===== src/rtl/pc_fetch_sequencer_if.sv =====
// Fetch-side bundle: instruction-memory request/response, execute redirect,
// decode valid/ready handshake and fault report.
interface pc_fetch_sequencer_if;
    // fetch_pc is combinational from the PC register; fetch_instr/fetch_inv answer it the same cycle.
    // inst_*: an entry moves on a clock edge where inst_valid && inst_ready; inst_valid never
    // depends on inst_ready, and inst_pc/inst_data stay stable while inst_valid is high and unaccepted.
    logic [63:0] fetch_pc;
    logic [31:0] fetch_instr;
    logic        fetch_inv;
    logic        redirect_valid;
    logic [63:0] redirect_pc;
    logic        inst_valid;
    logic        inst_ready;
    logic [63:0] inst_pc;
    logic [31:0] inst_data;
    logic        fault;
    logic [63:0] fault_pc;

    modport master (
        output fetch_pc,
        input  fetch_instr,
        input  fetch_inv,
        input  redirect_valid,
        input  redirect_pc,
        output inst_valid,
        input  inst_ready,
        output inst_pc,
        output inst_data,
        output fault,
        output fault_pc
    );

    modport slave (
        input  fetch_pc,
        output fetch_instr,
        output fetch_inv,
        output redirect_valid,
        output redirect_pc,
        input  inst_valid,
        output inst_ready,
        input  inst_pc,
        input  inst_data,
        input  fault,
        input  fault_pc
    );
endinterface


===== src/rtl/pc_fetch_sequencer.sv =====
// PC owner and fetch buffer: fetches one word per cycle into a DEPTH-entry FIFO, handles
// redirects and invalid-address faults. Optional perf counters under FETCH_PERF_CNT_EN.
module pc_fetch_sequencer #(
    parameter logic [63:0] RESET_PC = 64'h0,
    parameter int          DEPTH    = 4
) (
    input  logic                  clk,
    input  logic                  reset,
    pc_fetch_sequencer_if.master  bus,
    output logic [1:0]            o_dbg_state
`ifdef FETCH_PERF_CNT_EN
    ,
    output logic [63:0]           perf_fetched,
    output logic [63:0]           perf_stall
`endif
);
    localparam int PTR_W = $clog2(DEPTH);
    localparam int CNT_W = $clog2(DEPTH + 1);
    localparam logic [CNT_W-1:0] FULL_CNT = CNT_W'(DEPTH);

    localparam logic [1:0] ST_RUN   = 2'd0;
    localparam logic [1:0] ST_STALL = 2'd1;
    localparam logic [1:0] ST_FAULT = 2'd2;

    logic [1:0]       r_state;
    logic [63:0]      r_pc;
    logic [63:0]      r_fault_pc;
    logic [63:0]      r_fifo_pc   [DEPTH];
    logic [31:0]      r_fifo_data [DEPTH];
    logic [PTR_W-1:0] r_wr_ptr;
    logic [PTR_W-1:0] r_rd_ptr;
    logic [CNT_W-1:0] r_count;

    logic [1:0]       w_state_nxt;
    logic [63:0]      w_pc_nxt;
    logic             w_push;
    logic             w_pop;
    logic             w_capture;
    logic             w_full;

    // Fullness is judged on the start-of-cycle count; a same-cycle pop never frees a slot for a push.
    assign w_full = (r_count == FULL_CNT);
    assign w_pop  = (r_count != '0) && bus.inst_ready && !bus.redirect_valid;

    always_comb begin
        w_state_nxt = r_state;
        w_pc_nxt    = r_pc;
        w_push      = 1'b0;
        w_capture   = 1'b0;
        if (bus.redirect_valid) begin
            w_state_nxt = ST_RUN;
            w_pc_nxt    = bus.redirect_pc;
        end else begin
            case (r_state)
                ST_RUN: begin
                    if (w_full) begin
                        w_state_nxt = ST_STALL;
                    end else if (bus.fetch_inv) begin
                        w_state_nxt = ST_FAULT;
                        w_capture   = 1'b1;
                    end else begin
                        w_push   = 1'b1;
                        w_pc_nxt = r_pc + 64'd4;
                    end
                end
                ST_STALL: begin
                    if (!w_full) begin
                        w_state_nxt = ST_RUN;
                    end
                end
                ST_FAULT: begin
                    w_state_nxt = ST_FAULT;
                end
                default: begin
                    w_state_nxt = ST_RUN;
                end
            endcase
        end
    end

    always_ff @(posedge clk) begin
        if (reset) begin
            r_state    <= ST_RUN;
            r_pc       <= RESET_PC;
            r_fault_pc <= '0;
            r_wr_ptr   <= '0;
            r_rd_ptr   <= '0;
            r_count    <= '0;
            for (int i = 0; i < DEPTH; i++) begin
                r_fifo_pc[i]   <= '0;
                r_fifo_data[i] <= '0;
            end
        end else begin
            r_state <= w_state_nxt;
            r_pc    <= w_pc_nxt;
            if (w_capture) begin
                r_fault_pc <= r_pc;
            end
            if (w_push) begin
                r_fifo_pc[r_wr_ptr]   <= r_pc;
                r_fifo_data[r_wr_ptr] <= bus.fetch_instr;
            end
            // A redirect flushes the FIFO; the discarded response and ignored pop have no effect.
            if (bus.redirect_valid) begin
                r_wr_ptr <= '0;
                r_rd_ptr <= '0;
                r_count  <= '0;
            end else begin
                if (w_push) begin
                    r_wr_ptr <= r_wr_ptr + PTR_W'(1);
                end
                if (w_pop) begin
                    r_rd_ptr <= r_rd_ptr + PTR_W'(1);
                end
                case ({w_push, w_pop})
                    2'b10:   r_count <= r_count + CNT_W'(1);
                    2'b01:   r_count <= r_count - CNT_W'(1);
                    default: r_count <= r_count;
                endcase
            end
        end
    end

`ifdef FETCH_PERF_CNT_EN
    logic [63:0] r_perf_fetched;
    logic [63:0] r_perf_stall;

    // Counters survive redirects; only reset clears them.
    always_ff @(posedge clk) begin
        if (reset) begin
            r_perf_fetched <= '0;
            r_perf_stall   <= '0;
        end else begin
            if (w_push) begin
                r_perf_fetched <= r_perf_fetched + 64'd1;
            end
            if (r_state != ST_RUN) begin
                r_perf_stall <= r_perf_stall + 64'd1;
            end
        end
    end

    assign perf_fetched = r_perf_fetched;
    assign perf_stall   = r_perf_stall;
`endif

    assign bus.fetch_pc   = r_pc;
    assign bus.inst_valid = (r_count != '0);
    assign bus.inst_pc    = r_fifo_pc[r_rd_ptr];
    assign bus.inst_data  = r_fifo_data[r_rd_ptr];
    assign bus.fault      = (r_state == ST_FAULT);
    assign bus.fault_pc   = r_fault_pc;
    assign o_dbg_state    = r_state;

endmodule


===== src/flat_wrapper.sv =====
// flat-port wrapper written by rule: the top's interface ports become plain ports
module pc_fetch_sequencer_flat 
#(
    parameter logic [63:0] RESET_PC = 64'h0,
    parameter int          DEPTH    = 4
)
  (clk, reset, o_dbg_state, bus_fetch_pc, bus_fetch_instr, bus_fetch_inv, bus_redirect_valid, bus_redirect_pc, bus_inst_valid, bus_inst_ready, bus_inst_pc, bus_inst_data, bus_fault, bus_fault_pc);
  pc_fetch_sequencer_if bus_i ();
  input  logic clk;
  input  logic reset;
  output logic [1:0] o_dbg_state;
  output wire logic [$bits(bus_i.fetch_pc)-1:0] bus_fetch_pc;
  input wire logic [$bits(bus_i.fetch_instr)-1:0] bus_fetch_instr;
  input wire logic [$bits(bus_i.fetch_inv)-1:0] bus_fetch_inv;
  input wire logic [$bits(bus_i.redirect_valid)-1:0] bus_redirect_valid;
  input wire logic [$bits(bus_i.redirect_pc)-1:0] bus_redirect_pc;
  output wire logic [$bits(bus_i.inst_valid)-1:0] bus_inst_valid;
  input wire logic [$bits(bus_i.inst_ready)-1:0] bus_inst_ready;
  output wire logic [$bits(bus_i.inst_pc)-1:0] bus_inst_pc;
  output wire logic [$bits(bus_i.inst_data)-1:0] bus_inst_data;
  output wire logic [$bits(bus_i.fault)-1:0] bus_fault;
  output wire logic [$bits(bus_i.fault_pc)-1:0] bus_fault_pc;
  assign bus_fetch_pc = bus_i.fetch_pc;
  assign bus_i.fetch_instr = bus_fetch_instr;
  assign bus_i.fetch_inv = bus_fetch_inv;
  assign bus_i.redirect_valid = bus_redirect_valid;
  assign bus_i.redirect_pc = bus_redirect_pc;
  assign bus_inst_valid = bus_i.inst_valid;
  assign bus_i.inst_ready = bus_inst_ready;
  assign bus_inst_pc = bus_i.inst_pc;
  assign bus_inst_data = bus_i.inst_data;
  assign bus_fault = bus_i.fault;
  assign bus_fault_pc = bus_i.fault_pc;
  pc_fetch_sequencer #(.RESET_PC(RESET_PC), .DEPTH(DEPTH)) u_core (.clk(clk), .reset(reset), .bus(bus_i), .o_dbg_state(o_dbg_state));
endmodule

===== config.mk =====
export PLATFORM = ihp-sg13g2
export DESIGN_NAME = pc_fetch_sequencer_flat
export DESIGN_NICKNAME = d
export VERILOG_FILES = /design/src/rtl/pc_fetch_sequencer_if.sv /design/src/rtl/pc_fetch_sequencer.sv /design/src/flat_wrapper.sv
export SDC_FILE = /design/constraint.sdc
export NUM_CORES = 1
export LEC_CHECK = 0
export BUFFER_PORTS_ARGS = -buffer_cell sg13g2_buf_1
export CORE_AREA = 20 20 371 269
export CTS_CLUSTER_DIAMETER = 30
export DETAILED_ROUTE_END_ITERATION = 6
export DIE_AREA = 0 0 391 289
export PLACE_DENSITY = 0.88
export SLEW_MARGIN = 25
export SYNTH_ARGS = -nofsm -noshare
export SYNTH_HDL_FRONTEND = slang
export SYNTH_SLANG_ARGS = --single-unit

===== constraint.sdc =====
create_clock -name clk -period 2.9 [get_ports clk]
set_clock_uncertainty 0.1 [all_clocks]
set_input_delay 0 -clock clk [delete_from_list [all_inputs] [get_ports clk]]
set_output_delay 0 -clock clk [all_outputs]
set_load 0.1 [all_outputs]

===== ihp-sg13g2_excerpts/config.mk =====
# Excerpt of ihp-sg13g2/config.mk
# The design's config.mk overrides what is set with ?=.
export DONT_USE_CELLS += \
sg13g2_lgcp_1 \
sg13g2_sighold \
sg13g2_slgcp_1 \
sg13g2_dfrbp_2
export CORE_MARGIN ?= 17.5
export PLACE_DENSITY ?= 0.65
export MIN_ROUTING_LAYER    ?= Metal2
export MAX_ROUTING_LAYER    ?= Metal5

===== ihp-sg13g2_excerpts/tech.lef =====
# Excerpt of ihp-sg13g2/lef/sg13g2_tech.lef
LAYER Metal2
  TYPE ROUTING ;
  DIRECTION VERTICAL ;
  PITCH 0.48 ;
  WIDTH 0.20 ;
END Metal2
LAYER Metal3
  TYPE ROUTING ;
  DIRECTION HORIZONTAL ;
  PITCH 0.42 ;
  WIDTH 0.20 ;
END Metal3
LAYER Metal4
  TYPE ROUTING ;
  DIRECTION VERTICAL ;
  PITCH 0.48 ;
  WIDTH 0.20 ;
END Metal4
LAYER Metal5
  TYPE ROUTING ;
  DIRECTION HORIZONTAL ;
  PITCH 0.42 ;
  WIDTH 0.20 ;
END Metal5
# Excerpt of ihp-sg13g2/lef/sg13g2_stdcell.lef
SITE CoreSite
  CLASS CORE ;
  SIZE 0.48 BY 3.78 ;
END CoreSite

===== ihp-sg13g2_excerpts/setRC.tcl =====
# Excerpt of ihp-sg13g2/setRC.tcl
# kohm/um and pF/um, for estimates until the routed wires are extracted.
set_layer_rc -layer Metal2 -resistance 2.53519E-03 -capacitance 1.69121E-04
set_layer_rc -layer Metal3 -resistance 1.54329E-03 -capacitance 1.82832E-04
set_layer_rc -layer Metal4 -resistance 6.31424E-04 -capacitance 1.66454E-04
set_layer_rc -layer Metal5 -resistance 6.84051E-04 -capacitance 8.57431E-05
set_wire_rc -signal -resistance 2.07259E-03 -capacitance 1.73072E-04
set_wire_rc -clock -resistance 2.48603E-03 -capacitance 1.44812E-04

===== ihp-sg13g2_excerpts/cells.lib =====
/* An excerpt, not the whole library; the values are those that the flow read. It holds, for a
   selection of cell families, the type with the most total area after synthesis (run 1). It also
   covers part of the worst setup path after layout (run 1). Delay tables are given for some arcs of
   that path. Everything else is left out. */
/* ihp-sg13g2/lib/sg13g2_stdcell_typ_1p20V_25C.lib */
library (sg13g2_stdcell_typ_1p20V_25C) {
  delay_model : table_lookup;
  capacitive_load_unit (1,pf);
  leakage_power_unit : "1pW";
  time_unit : "1ns";
  voltage_unit : "1V";
  nom_temperature : 25;
  nom_voltage : 1.2;
  operating_conditions (sg13g2_stdcell_typ_1p20V_25C) {
    process : 1;
    temperature : 25;
    voltage : 1.2;
  }
  lu_table_template (TIMING_DELAY_7x7ds1) {
    variable_1 : input_net_transition;
    variable_2 : total_output_net_capacitance;
  }
  cell (sg13g2_a21oi_1) {
    area : 9.072;
    cell_leakage_power : 114.477;
    pin (Y) {
      direction : "output";
      function : "!((A1*A2)+B1)";
    }
    pin (A1) {
      direction : "input";
      capacitance : 0.00301392;
    }
    pin (A2) {
      direction : "input";
      capacitance : 0.00304949;
    }
    pin (B1) {
      direction : "input";
      capacitance : 0.00287829;
    }
  }
  cell (sg13g2_dfrbpq_1) {
    area : 48.9888;
    cell_leakage_power : 510.516;
    pin (Q) {
      direction : "output";
      function : "IQ";
      timing () {
        related_pin : "CLK";
        timing_sense : non_unate;
        timing_type : rising_edge;
        cell_rise (TIMING_DELAY_7x7ds1) {
          index_1 ("0.0186, 0.0966, 0.174, 0.3294, 0.6408, 1.263, 2.5074");
          index_2 ("0.001, 0.0234, 0.039, 0.0648, 0.108, 0.18, 0.3");
          values ( \
            "0.156312, 0.221556, 0.264872, 0.336742, 0.456284, 0.655461, 0.98727", \
            "0.193883, 0.259702, 0.303134, 0.374646, 0.494267, 0.693571, 1.02603", \
            "0.219552, 0.28525, 0.328671, 0.400172, 0.519756, 0.718981, 1.05283", \
            "0.258003, 0.323679, 0.367198, 0.438686, 0.558207, 0.75734, 1.0894", \
            "0.313349, 0.378983, 0.422406, 0.494019, 0.613563, 0.812697, 1.14462", \
            "0.389671, 0.455303, 0.498808, 0.570266, 0.689911, 0.889149, 1.22102", \
            "0.492522, 0.55849, 0.601935, 0.673454, 0.793027, 0.992345, 1.32417" \
          );
        }
      }
    }
    pin (CLK) {
      direction : "input";
      capacitance : 0.00276968;
    }
    pin (D) {
      direction : "input";
      capacitance : 0.00141962;
    }
    pin (RESET_B) {
      direction : "input";
      capacitance : 0.00508666;
    }
    ff (IQ,IQN) {
      clear : "RESET_B'";
      clocked_on : "CLK";
      next_state : "D";
    }
  }
  cell (sg13g2_mux4_1) {
    area : 38.1024;
    cell_leakage_power : 464.975;
    pin (X) {
      direction : "output";
      function : "(A0*(!S0*!S1))+(A1*(S0*!S1))+(A2*(!S0*S1))+(A3*(S0*S1))";
    }
    pin (A0) {
      direction : "input";
      capacitance : 0.0027824;
    }
    pin (A1) {
      direction : "input";
      capacitance : 0.00275974;
    }
    pin (A2) {
      direction : "input";
      capacitance : 0.00278105;
    }
    pin (A3) {
      direction : "input";
      capacitance : 0.00284281;
    }
    pin (S0) {
      direction : "input";
      capacitance : 0.00824878;
    }
    pin (S1) {
      direction : "input";
      capacitance : 0.00501805;
    }
  }
  cell (sg13g2_nand2_1) {
    area : 7.2576;
    cell_leakage_power : 81.2456;
    pin (Y) {
      direction : "output";
      function : "!(A*B)";
    }
    pin (A) {
      direction : "input";
      capacitance : 0.00288593;
    }
    pin (B) {
      direction : "input";
      capacitance : 0.00297812;
    }
  }
  cell (sg13g2_nor4_2) {
    area : 21.7728;
    pin (Y) {
      direction : "output";
      function : "!(A+B+C+D)";
      timing () {
        related_pin : "C";
        timing_sense : negative_unate;
        timing_type : combinational;
        cell_rise (TIMING_DELAY_7x7ds1) {
          index_1 ("0.0186, 0.0966, 0.174, 0.3294, 0.6408, 1.263, 2.5074");
          index_2 ("0.001, 0.0468, 0.078, 0.1296, 0.216, 0.36, 0.6");
          values ( \
            "0.0914896, 0.366506, 0.550948, 0.855455, 1.36546, 2.2153, 3.6316", \
            "0.115165, 0.392629, 0.577629, 0.883228, 1.39341, 2.24354, 3.6603", \
            "0.13108, 0.416917, 0.602156, 0.908036, 1.41844, 2.26848, 3.6865", \
            "0.153907, 0.466131, 0.653109, 0.959166, 1.47017, 2.32141, 3.73868", \
            "0.184139, 0.555214, 0.753106, 1.06475, 1.57717, 2.42881, 3.84633", \
            "0.230443, 0.693614, 0.92144, 1.25852, 1.78741, 2.64101, 4.05772", \
            "0.308915, 0.898428, 1.17894, 1.57503, 2.16212, 3.05847, 4.48963" \
          );
        }
      }
    }
    pin (A) {
      direction : "input";
      capacitance : 0.00575888;
    }
    pin (B) {
      direction : "input";
      capacitance : 0.00571716;
    }
    pin (C) {
      direction : "input";
      capacitance : 0.00567206;
    }
    pin (D) {
      direction : "input";
      capacitance : 0.00553397;
    }
  }
  cell (sg13g2_o21ai_1) {
    area : 9.072;
    cell_leakage_power : 126.64;
    pin (Y) {
      direction : "output";
      function : "!((A1+A2)*B1)";
    }
    pin (A1) {
      direction : "input";
      capacitance : 0.00337155;
    }
    pin (A2) {
      direction : "input";
      capacitance : 0.0033406;
    }
    pin (B1) {
      direction : "input";
      capacitance : 0.00320963;
    }
  }
}

Cells and area after synthesis (run 1), for the excerpt's cell types
cells by type
  cell              number  total area (µm²)
  dfrbpq_1          523     25,621.1
  nand2_1           783     5,682.7
  mux4_1            96      3,657.8
  o21ai_1           324     2,939.3
  a21oi_1           131     1,188.4
  nor4_2            18      391.9
  other types (28)  750     7,644.3
  total             2,625   47,125.6

Worst setup path after layout (run 1), arc by arc
Loads are pin plus wire capacitance. Wire resistance can move a delay away from a plain table lookup.

launch
  path kind = register to register
  clock arrival at the launching flip-flop = 0.3742 ns

arcs
  cell           pins    edges       input wire delay (ns)  input slew (ns)  fanout  load (pF)  arc delay (ns)  output arrival (ns)
  dfrbpq_1       CLK->Q  rise->rise  0.0000                 0.0198           8       0.0578     0.3171          0.6912
  nand3_1        A->Y    rise->fall  0.0007                 0.2381           3       0.0170     0.2248          0.9167
  nor4_2         C->Y    fall->rise  0.0003                 0.1923           6       0.0314     0.3254          1.2423
  nand3_1        A->Y    rise->fall  0.0003                 0.3182           6       0.0613     0.5473          1.7900
  buf_1          A->X    fall->fall  0.0026                 0.5317           5       0.0381     0.2551          2.0477
  nor4_1         B->Y    fall->rise  0.0001                 0.1273           1       0.0104     0.2553          2.3031
  xnor2_1        B->Y    rise->rise  0.0002                 0.2865           1       0.0084     0.1714          2.4746
  o21ai_1        A2->Y   rise->fall  0.0001                 0.1352           1       0.0052     0.0906          2.5653
  dlygate4sd3_1  A->X    fall->fall  0.0001                 0.0636           1       0.0037     0.3934          2.9587

end of the path
  data arrival time = 2.9588 ns
  required time = 3.0626 ns
  slack = 0.1038 ns

==> results.md, run 1 <==
* # H-tree levels at 5
* Diodes inserted at 0
* Max clock buf depth at 4
* WHS Endpoint: u_core.bus.fetch_pc[27]
* Yosys reg bits at 523
* Fin crit period at 2.80 ns
* Sequential area share after synthesis at 0.544
* Row cnt at 65
* Layout area overhead at 34.6%
* DIE AREA at 113000 sq um
* CTS sink cnt at 523
* Setup ws final at 0.104 ns
* Final Hold Vio Count at 0
* Post-Syn Instances at 2625
* Tap Cells at 0
* Routed WL at 140 mm
* Net count, final at 3922
* Clock Latency Late Sink at 0.39 ns
* FF-to-FF Start: u_core.bus.fetch_pc[14]
* Setup Viol. Count Final at 0
* Initial DRC Count at 3139
* Worst-path fanout max at 8
* Post-CTS setup buffer count at 0
* Crit. End Element: register
* Cts bufs inserted at 162
* First-pass GRT wire length at 203 mm
* Required time of the worst setup path at 3.06 ns
* Critical path type: reg -> reg
* Slew of the pin with the lowest slew margin at 0.700 ns
* WL per Instance at 35.9 microns
* Hold Crit Depth at 4
* Worst setup SP type: register
* RSZ-0062 raised after global routing: false
* Share of cells above drive strength 1 at 0.0681
* Core area at 86100 sq um
* Rel. slew slack at 0.721
* HP Start: bus_redirect_pc[27]
* Max-fanout violation count at 1
* CTS tree: built
* Switching Share at 0.188
* IO buf count at 328
* Num ports at 329
* Final ANT Viol Nets at 0
* Switch Pwr at 4.58 mW
* Leakage at 1970 nW
* Peak VDD IR at 0.00876 V
* Total negative setup slack at 0 ns
* Failing checks: max-fanout violations
* Area of the multi-input gates at 17800 sq um
* Flop-to-flop setup slack at 0.10 ns
* Initial antenna violation count at 0
* Register area at 25600 sq um
* DRC violations left at 0
* GPL Wtd Cong at 0.494
* Worst Reg-to-Reg Cells at 8
* Max-cap violation count at 0
* Power Density at 384 nW/um^2
* Drt pass-1 iters at 5
* Die Ht at 289 microns
* Filler cell count in the final layout at 3273
* Pint at 19.8 mW
* WP data arrival at 2.96 ns
* Via density at 6.64
* Clk slew on worst S/H paths at 0.02 ns
* Hold WC Path Type: in -> reg
* Synthesized area per cell at 18.0 sq um
* Via count at 25914
* Peak Freq at 358 MHz
* Worst r2r dst: u_core.bus.fetch_pc[58]
* Pre-CTS setup slack at 0.526 ns
* Post-CTS Resized at 0
* Status: complete, but fails checks
* Dominant synthesized flop cell: dfrbpq_1
* Global route overflow at 0
* Reg power frac at 0.411
* Synthesized cell area at 47100 sq um
* Clk pwr share at 0.536
* Slew Limit Fails at 0
* Ys Warns at 1
* Post-detail-place hpwl at 85.2 mm
* Overall routing resource usage at 0.156
* Initial Util at 0.547
* Combinational share of power at 0.053
* Final Cycle Share at 0.964
* Post-synth cell types at 34
* Largest net degree at the start of global routing at 17
* Root Buffer: buf_16
* Vias in the first global route at 24674
* Cts hold-fix bufs at 102
* Die width at 391 microns
[cell usage in the layout (no fill, tap or decap), types with 8 or more instances in the layout]
cell / n
inv_2: 18
mux4_1: 96
nor4_1: 15
and2_1: 8
a22oi_1: 90
o21ai_1: 324
nor2_1: 31
buf_16: 179
buf_1: 681
nand4_1: 18
nor4_2: 18
dlygate4sd3_1: 102
nand3_1: 47
buf_2: 15
xor2_1: 9
or2_1: 18
a21oi_1: 131
nand2_1: 783
nor2b_1: 15
nor3_1: 22
dfrbpq_1: 523
tiehi: 523
buf_8: 20
inv_1: 124
xnor2_1: 50
[layer usage]
metal	GRT usage	wire [microns]
Metal5	0.000508	226
Metal4	0.0415	21100
Metal3	0.200	50500
Metal2	0.407	68200
[critical path: stages (launching register included)]
cell           delay, ns
dfrbpq_1            0.32
nand3_1             0.22
nor4_2              0.33
nand3_1             0.55
buf_1               0.26
nor4_1              0.26
xnor2_1             0.17
o21ai_1             0.09
dlygate4sd3_1       0.39
[through the flow]
| stage | cells | util | area, sq um | power (mW) | hold WS, ns |
|---|---|---|---|---|---|
| after floorplan | 3147 | - | 50900 | 10.9 | -0.00443 |
| after global placement | 3555 | 0.614 | 52900 | 11.2 | 0.0760 |
| after detailed placement | 3555 | 0.614 | 52900 | 11.2 | 0.0784 |
| after CTS | 3904 | 0.737 | 63500 | 24.1 | 0.0109 |
| after global routing | 3904 | 0.737 | 63500 | 24.7 | 0.0381 |
| final | 3904 | 0.737 | 63500 | 24.4 | 0.0839 |
[area by class of cell]
cell class                      count  area share
Clock buffer                      199       0.135
Tie cell                          523      0.0598
Multi-Input combinational cell   1711       0.280
Clock inverter                     48     0.00489
Timing Repair Buffer              803       0.107
Inverter                           97     0.00832
Sequential cell                   523       0.404
[how the worst max path moves through the flow]
stage | start | endpoint | slack [ns] | depth (start not counted)
floorplan | u_core.bus.fetch_pc[3] | u_core.bus.fetch_pc[63] | 0.93 | 10
global placement | u_core.bus.fetch_pc[14] | u_core.bus.fetch_pc[41] | 0.60 | 7
detailed placement | u_core.bus.fetch_pc[14] | u_core.bus.fetch_pc[32] | 0.53 | 7
CTS | u_core.bus.fetch_pc[14] | u_core.bus.fetch_pc[58] | 0.20 | 8
global route | u_core.bus.fetch_pc[14] | u_core.bus.fetch_pc[58] | 0.01 | 8
finish | u_core.bus.fetch_pc[14] | u_core.bus.fetch_pc[58] | 0.10 | 8
[logic make-up after synthesis]
family	after synthesis	synth area share
compound gates	551	0.110
simple gates	1001	0.170
flops	523	0.544
mux	100	0.0792
other cells	1	0.000154
xor+xnor	59	0.0182
buf+inv	390	0.0786
[cells in the mapped netlist, drive strengths merged (8+ instances only)]
| cell | count | area (sq um) |
|---|---|---|
| nand2 | 783 | 5680 |
| dfrbpq | 523 | 25600 |
| o21ai | 324 | 2940 |
| buf | 292 | 3160 |
| a21oi | 131 | 1190 |
| inv | 97 | 528 |
| mux4 | 96 | 3660 |
| a22oi | 90 | 976 |
| xnor2 | 50 | 726 |
| nand3 | 47 | 426 |
| nor4 | 33 | 555 |
| nor2 | 31 | 225 |
| nor3 | 29 | 314 |
| nand4 | 18 | 196 |
| or2 | 18 | 163 |
| nor2b | 15 | 136 |
| xor2 | 9 | 131 |
| and2 | 8 | 72.6 |
[registers in the layout, indices dropped and copies added (netlist names), named ones only]
register,flops
u_core.r_fifo_data,128
u_core.bus.fault_pc,64
u_core.r_rd_ptr,2
u_core.r_count,3
u_core.r_wr_ptr,2
u_core.o_dbg_state,2
u_core.r_fifo_pc,256
u_core.bus.fetch_pc,64
[power groups by stage]
stage | Sequential (mW) | Combinational [mW] | Clock (mW)
6_report | 10.0 | 1.29 | 13.1
5_1_grt | 10.0 | 1.35 | 13.3
4_1_cts | 10.0 | 1.22 | 12.9
3_5_place_dp | 10.1 | 1.11 | 0
3_3_place_gp | 10.1 | 1.10 | 0
2_1_floorplan | 10.3 | 0.631 | 0
(Power assumes the default switching activity.)
==> run 2, diff against run 1 <==
--- a/config.mk
+++ b/config.mk
@@ -5,12 +5,12 @@
 export SDC_FILE = /design/constraint.sdc
 export NUM_CORES = 1
 export LEC_CHECK = 0
-export BUFFER_PORTS_ARGS = -buffer_cell sg13g2_buf_1
 export CORE_AREA = 20 20 371 269
 export CTS_CLUSTER_DIAMETER = 30
 export DETAILED_ROUTE_END_ITERATION = 6
 export DIE_AREA = 0 0 391 289
-export PLACE_DENSITY = 0.88
+export DONT_BUFFER_PORTS = 1
+export PLACE_DENSITY = 0.83
 export SLEW_MARGIN = 25
 export SYNTH_ARGS = -nofsm -noshare
 export SYNTH_HDL_FRONTEND = slang
==> constraint.sdc (replaced) <==
create_clock -name clk -period 3.57 [get_ports clk]
set_clock_uncertainty 0.1 [all_clocks]
set_input_delay 0 -clock clk [delete_from_list [all_inputs] [get_ports clk]]
set_output_delay 0 -clock clk [all_outputs]
set_load 0.1 [all_outputs]
==> run 2 against run 1 <==
Total power fell by 19%. Register-to-register slack improved by 0.31 ns. The run still ends with max-fanout violations unresolved. Largest cell class unchanged. Clock power is 19% lower. Wire length fell by 6.2%. Cell area shrank 2.4%. Clock-buffer cell count rose by 2. Worst setup slack improved by 0.31 ns. Highest routed layer unchanged. Via count shrank 6.6%. Non-clock buffer count is 298 lower. Global-route usage fell by 1.3 points. Die area did not move.
==> results.md, run 2 (same netlist as run 1, synthesis figures left out) <==
* Fin area at 61900 sq um
* # H-tree levels at 5
* Critical path type: reg -> reg
* Drt pass-1 iters at 5
* Area of the multi-input gates at 17800 sq um
* Share of cells above drive strength 1 at 0.0752
* Fin crit period at 3.15 ns
* DRC violations left at 0
* Peak Freq at 317 MHz
* Initial DRC Count at 2807
* Dpl cells at 3175
* Clock Latency Late Sink at 0.39 ns
* Most frequent cells in the layout: nand2_1 (783), dfrbpq_1 (523), tiehi (523)
* Row cnt at 65
* Diodes inserted at 0
* Num ports at 329
* Largest net degree at the start of global routing at 124
* Crit. End Element: register
* Rel. slew slack at 0.656
* Required time of the worst setup path at 3.72 ns
* Max-cap violation count at 0
* Peak VDD IR at 0.00711 V
* DIE AREA at 113000 sq um
* Failing checks: max-fanout violations
* RSZ-0062 raised after global routing: false
* Design Power at 19.8 mW
* Post-DP Area at 50100 sq um
* Hold WC Path Type: in -> reg
* Worst-path fanout max at 8
* Setup ws final at 0.418 ns
* Initial Util at 0.547
* Register area at 25600 sq um
* Post-detail-place hpwl at 83.0 mm
* Tap Cells at 0
* Leakage at 2070 nW
* Final Cycle Share at 0.883
* Final Hold Vio Count at 0
* Flop-to-flop setup slack at 0.42 ns
* Max reg flops at 256
* Via count at 24213
* Initial antenna violation count at 0
* Layout area overhead at 31.4%
* WL per Instance at 36.3 microns
* WP data arrival at 3.30 ns
* Final Non-Filler Cells at 3615
* Post-CTS setup buffer count at 0
* Cts bufs inserted at 169
* Root Buffer: buf_16
* IO buf count at 0
* Die Ht at 289 microns
* Routed WL at 131 mm
* Filler cell count in the final layout at 3281
* Via density at 6.70
* First-pass GRT wire length at 186 mm
* Pre-CTS setup slack at 0.824 ns
* Biggest regs: u_core.r_fifo_pc: 256 flops, u_core.r_fifo_data: 128 flops
* Total negative setup slack at 0 ns
* Net count, final at 3631
* Final ANT Viol Nets at 0
* Max clock buf depth at 4
* Power Density at 320 nW/um^2
* Worst setup SP type: register
* Slew of the pin with the lowest slew margin at 0.862 ns
* Status: complete, but fails checks
* Max-fanout violation count at 1
* Overall routing resource usage at 0.143
* Vias in the first global route at 22630
* Die width at 391 microns
* Core Util, Final at 0.719
* Global route overflow at 0
* Core area at 86100 sq um
* GPL Wtd Cong at 0.487
* Post-CTS Resized at 0
* Slew Limit Fails at 0
* Commonest non-fill, non-tap cell in the layout: nand2_1
* Worst Hold Margin at 0.0393 ns
* Setup Viol. Count Final at 0
* Reg with most FFs: u_core.r_fifo_pc
* CTS sink cnt at 523
* Clk slew on worst S/H paths at 0.02 ns
* CTS tree: built
* Cts hold-fix bufs at 152
-- run 2: cell count changes in the layout (fill, tap and decap cells not counted), sizes merged --
cell and delta:
buf -349, inv +7, dlygate4sd3 +53
-- run 2: critical path, cell delays in order (launching register included) --
cell           delay, ns
dfrbpq_1            0.44
or3_1               0.28
a21o_1              0.21
buf_1               0.23
nor2_1              0.29
and3_1              0.28
buf_4               0.18
buf_1               0.18
buf_4               0.16
buf_1               0.16
nand2_1             0.08
dlygate4sd3_1       0.39
o21ai_1             0.05
-- run 2: layout make-up --
cell class                 count  area share
clock inverter                55     0.00618
clock buffer                 201       0.140
sequential                   523       0.414
inverter                      97     0.00853
tie                          523      0.0613
timing repair buffer         505      0.0829
multi-input combinational   1711       0.287
-- run 2: final timing paths --
path / end / depth (start not counted) / startpoint
max: u_core.r_fifo_data[2][9] / 12 / u_core.o_dbg_state[0]
min: u_core.bus.fetch_pc[21] / 3 / bus_redirect_pc[21]
max reg2reg: u_core.r_fifo_data[2][9] / 12 / u_core.o_dbg_state[0]
min reg2reg: u_core.r_fifo_data[2][25] / 2 / u_core.r_fifo_data[2][25]
-- run 2: report_power, final --
part	total [mW]	internal, mW	switching (mW)
Combinational	0.892	0.238	0.654
Clock	10.6	7.81	2.83
Sequential	8.25	8.08	0.170
Total	19.8	16.1	3.66
-- run 2: per-layer routing --
layer   wire length (microns)  GRT usage  up-vias
Metal1                      -          -    10773
Metal2                  66600      0.379    11516
Metal3                  47500      0.184     1904
Metal4                  17100     0.0306       20
Metal5                    203  0.0000597        -
==> run 3, diff against run 2 <==
--- a/config.mk
+++ b/config.mk
@@ -5,10 +5,11 @@
 export SDC_FILE = /design/constraint.sdc
 export NUM_CORES = 1
 export LEC_CHECK = 0
-export CORE_AREA = 20 20 371 269
+export ABC_AREA = 1
+export CORE_AREA = 20 20 365 265
 export CTS_CLUSTER_DIAMETER = 30
 export DETAILED_ROUTE_END_ITERATION = 6
-export DIE_AREA = 0 0 391 289
+export DIE_AREA = 0 0 385 285
 export DONT_BUFFER_PORTS = 1
 export PLACE_DENSITY = 0.83
 export SLEW_MARGIN = 25
==> run 3 against run 2 <==
The run still ends with max-fanout violations unresolved. Via count rose by 8.0%. Fmax fell by 7.3%. Utilization grew 2.4 points. Synthesized cell count up 8.3%. Highest routed layer unchanged. Global-route usage rose by 0.93 points. Wire length grew 2.0%. Synthesized area is 3.8% lower.
==> results.md, run 3 <==
* Fin crit period at 3.40 ns
* Net count, final at 3955
* FF-to-FF Start: u_core.r_count[0]
* Vias in the first global route at 24813
* Peak VDD IR at 0.0213 V
* Final Cycle Share at 0.952
* Die width at 385 microns
* Slew of the pin with the lowest slew margin at 0.853 ns
* Post-detail-place hpwl at 82.9 mm
* Setup ws final at 0.171 ns
* # H-tree levels at 5
* Root Buffer: buf_16
* First-pass GRT wire length at 193 mm
* Synthesized area per cell at 15.9 sq um
* Reg with most FFs: u_core.r_fifo_pc
* Overall routing resource usage at 0.152
* Num ports at 329
* Global route overflow at 0
* CP startpoint: u_core.r_count[0]
* Die Ht at 285 microns
* Leakage at 1910 nW
* Setup Viol. Count Final at 0
* Required time of the worst setup path at 3.73 ns
* Max reg flops at 256
* Yosys reg bits at 523
* Status: complete, but fails checks
* Final Hold Vio Count at 0
* Post-synth top area share at 0.565
* Max clock buf depth at 4
* Pre-CTS setup slack at 0.310 ns
* IO buf count at 0
* DIE AREA at 110000 sq um
* Largest net degree at the start of global routing at 54
* Layout area overhead at 36.6%
* Post-Syn Instances at 2843
* Routed WL at 134 mm
* Peak Freq at 294 MHz
* Tap Cells at 0
* Dominant synthesized flop cell: dfrbpq_1
* Max-fanout violation count at 1
* Ys Warns at 1
* Top post-synthesis cells by area: dfrbpq_1 (57%), nand2_1 (8.4%), o21ai_1 (7.1%), a21oi_1 (6.3%), buf_1 (4.3%)
* Design Power at 19.8 mW
* Via density at 6.64
* CTS sink cnt at 523
* CTS tree: built
* Row cnt at 64
* Core area at 83400 sq um
* Cts bufs inserted at 168
* Total negative setup slack at 0 ns
* Rel. slew slack at 0.660
* Critical path type: reg -> reg
* Synthesized cell area at 45300 sq um
* Initial antenna violation count at 0
* WP data arrival at 3.56 ns
* Crit-path leading delay family: buffers and inverters
* Area leader, netlist: dfrbpq_1
* Drt pass-1 iters at 5
* Filler cell count in the final layout at 3119
* WL per Instance at 34.0 microns
* Crit path buf inv count at 7
* Initial DRC Count at 2577
* Critical-path top delay cell: dlygate4sd3_1
* Power Density at 320 nW/um^2
* Share of cells above drive strength 1 at 0.0639
* Final ANT Viol Nets at 0
* Crit. End Element: register
* Most frequent cells in the layout: nand2_1 (523), dfrbpq_1 (523), tiehi (523)
* Diodes inserted at 0
* Clk slew on worst S/H paths at 0.02 ns
* RSZ-0062 raised after global routing: false
* Max-cap violation count at 0
* Via count at 26159
* Post-synth cell types at 26
* HP Start: bus_redirect_valid
* Initial Util at 0.544
* Crit path largest cell delay at 0.40 ns
* Slew Limit Fails at 0
* Post-synth top cells: dfrbpq_1 (523), nand2_1 (523), o21ai_1 (357)
* Worst-path fanout max at 8
* Sequential area share after synthesis at 0.565
* CP cell instances: nor2_1 -> nand2_1 -> nand2_1 -> nor2_1 -> inv_1 -> nor2_1 -> buf_1 -> buf_1 -> buf_1 -> nand2_1 -> inv_1 -> a22oi_1 -> o21ai_1 -> dlygate4sd3_1 -> a21oi_1 -> dlygate4sd3_1
* DRC violations left at 0
* Clock Latency Late Sink at 0.39 ns
* GPL Wtd Cong at 0.498
* Post-CTS Resized at 0
* Worst setup SP type: register
* Hold WC Path Type: in -> reg
* Biggest regs: u_core.r_fifo_pc: 256 flops, u_core.r_fifo_data: 128 flops
* Failing checks: max-fanout violations
## run 3: final cells by class
type / instances / area, sq um / area share
timing repair buffer: 595 / 5830 / 0.0940
inverter: 228 / 1240 / 0.0201
sequential: 523 / 25600 / 0.414
tie: 523 / 3800 / 0.0613
multi-input combinational: 1815 / 16400 / 0.265
clock buffer: 198 / 8630 / 0.139
clock inverter: 59 / 430 / 0.00694
## run 3: tightest hold or removal path, delay by kind of cell
family / cells / cell delay, ns
AO/OA/AOI/OAI: 1 / 0.07
buffers and inverters: 1 / 0.38
AND/OR/NAND/NOR: 1 / 0.03
## run 3: worst paths after layout
| path | to | slack [ns] | cells past startpoint |
|---|---|---|---|
| max | u_core.r_count[2] | 0.17 | 16 |
| min | u_core.bus.fetch_pc[2] | 0.05 | 3 |
| max reg2reg | u_core.r_count[2] | 0.17 | 16 |
| min reg2reg | u_core.r_fifo_data[2][0] | 0.19 | 2 |
## run 3: power by group
group | switching (mW) | internal, mW | total [mW]
Clock | 2.87 | 7.81 | 10.7
Combinational | 0.506 | 0.209 | 0.715
Sequential | 0.339 | 8.08 | 8.42
Total | 3.72 | 16.1 | 19.8
## run 3: kinds of logic after synthesis
family	Yosys count	synth area share
AO/OA/AOI/OAI	964	0.210
AND/OR/NAND/NOR	837	0.147
flip-flops	523	0.565
buffers and inverters	504	0.0730
XOR/XNOR	9	0.00288
multiplexers	5	0.00200
other	1	0.000160
## run 3: repair_timing
item | in CTS | in global routing
hold endpoints to repair | 237 | 0
hold buffers | 163 | 0
endpoints found under the setup margin | 0 | 8
setup buffers | 0 | 6
## run 3: metal layers
metal,up-vias,wire length (microns),global-route usage
Metal2,12268,63700,0.383
Metal4,81,19900,0.0452
Metal3,2168,50000,0.203
Metal1,11642,-,-
Metal5,-,395,0.000216
## run 3: metrics by stage
stage          cells  hold slack, ns  area, sq um   util
6_report        3941          0.0531        62000  0.743
5_1_grt         3941          0.0287        62000  0.743
2_1_floorplan   3365         0.00420        49100      -
3_3_place_gp    3505        -0.00640        50100  0.601
4_1_cts         3925          0.0151        61800  0.741
3_5_place_dp    3505        -0.00450        50100  0.601
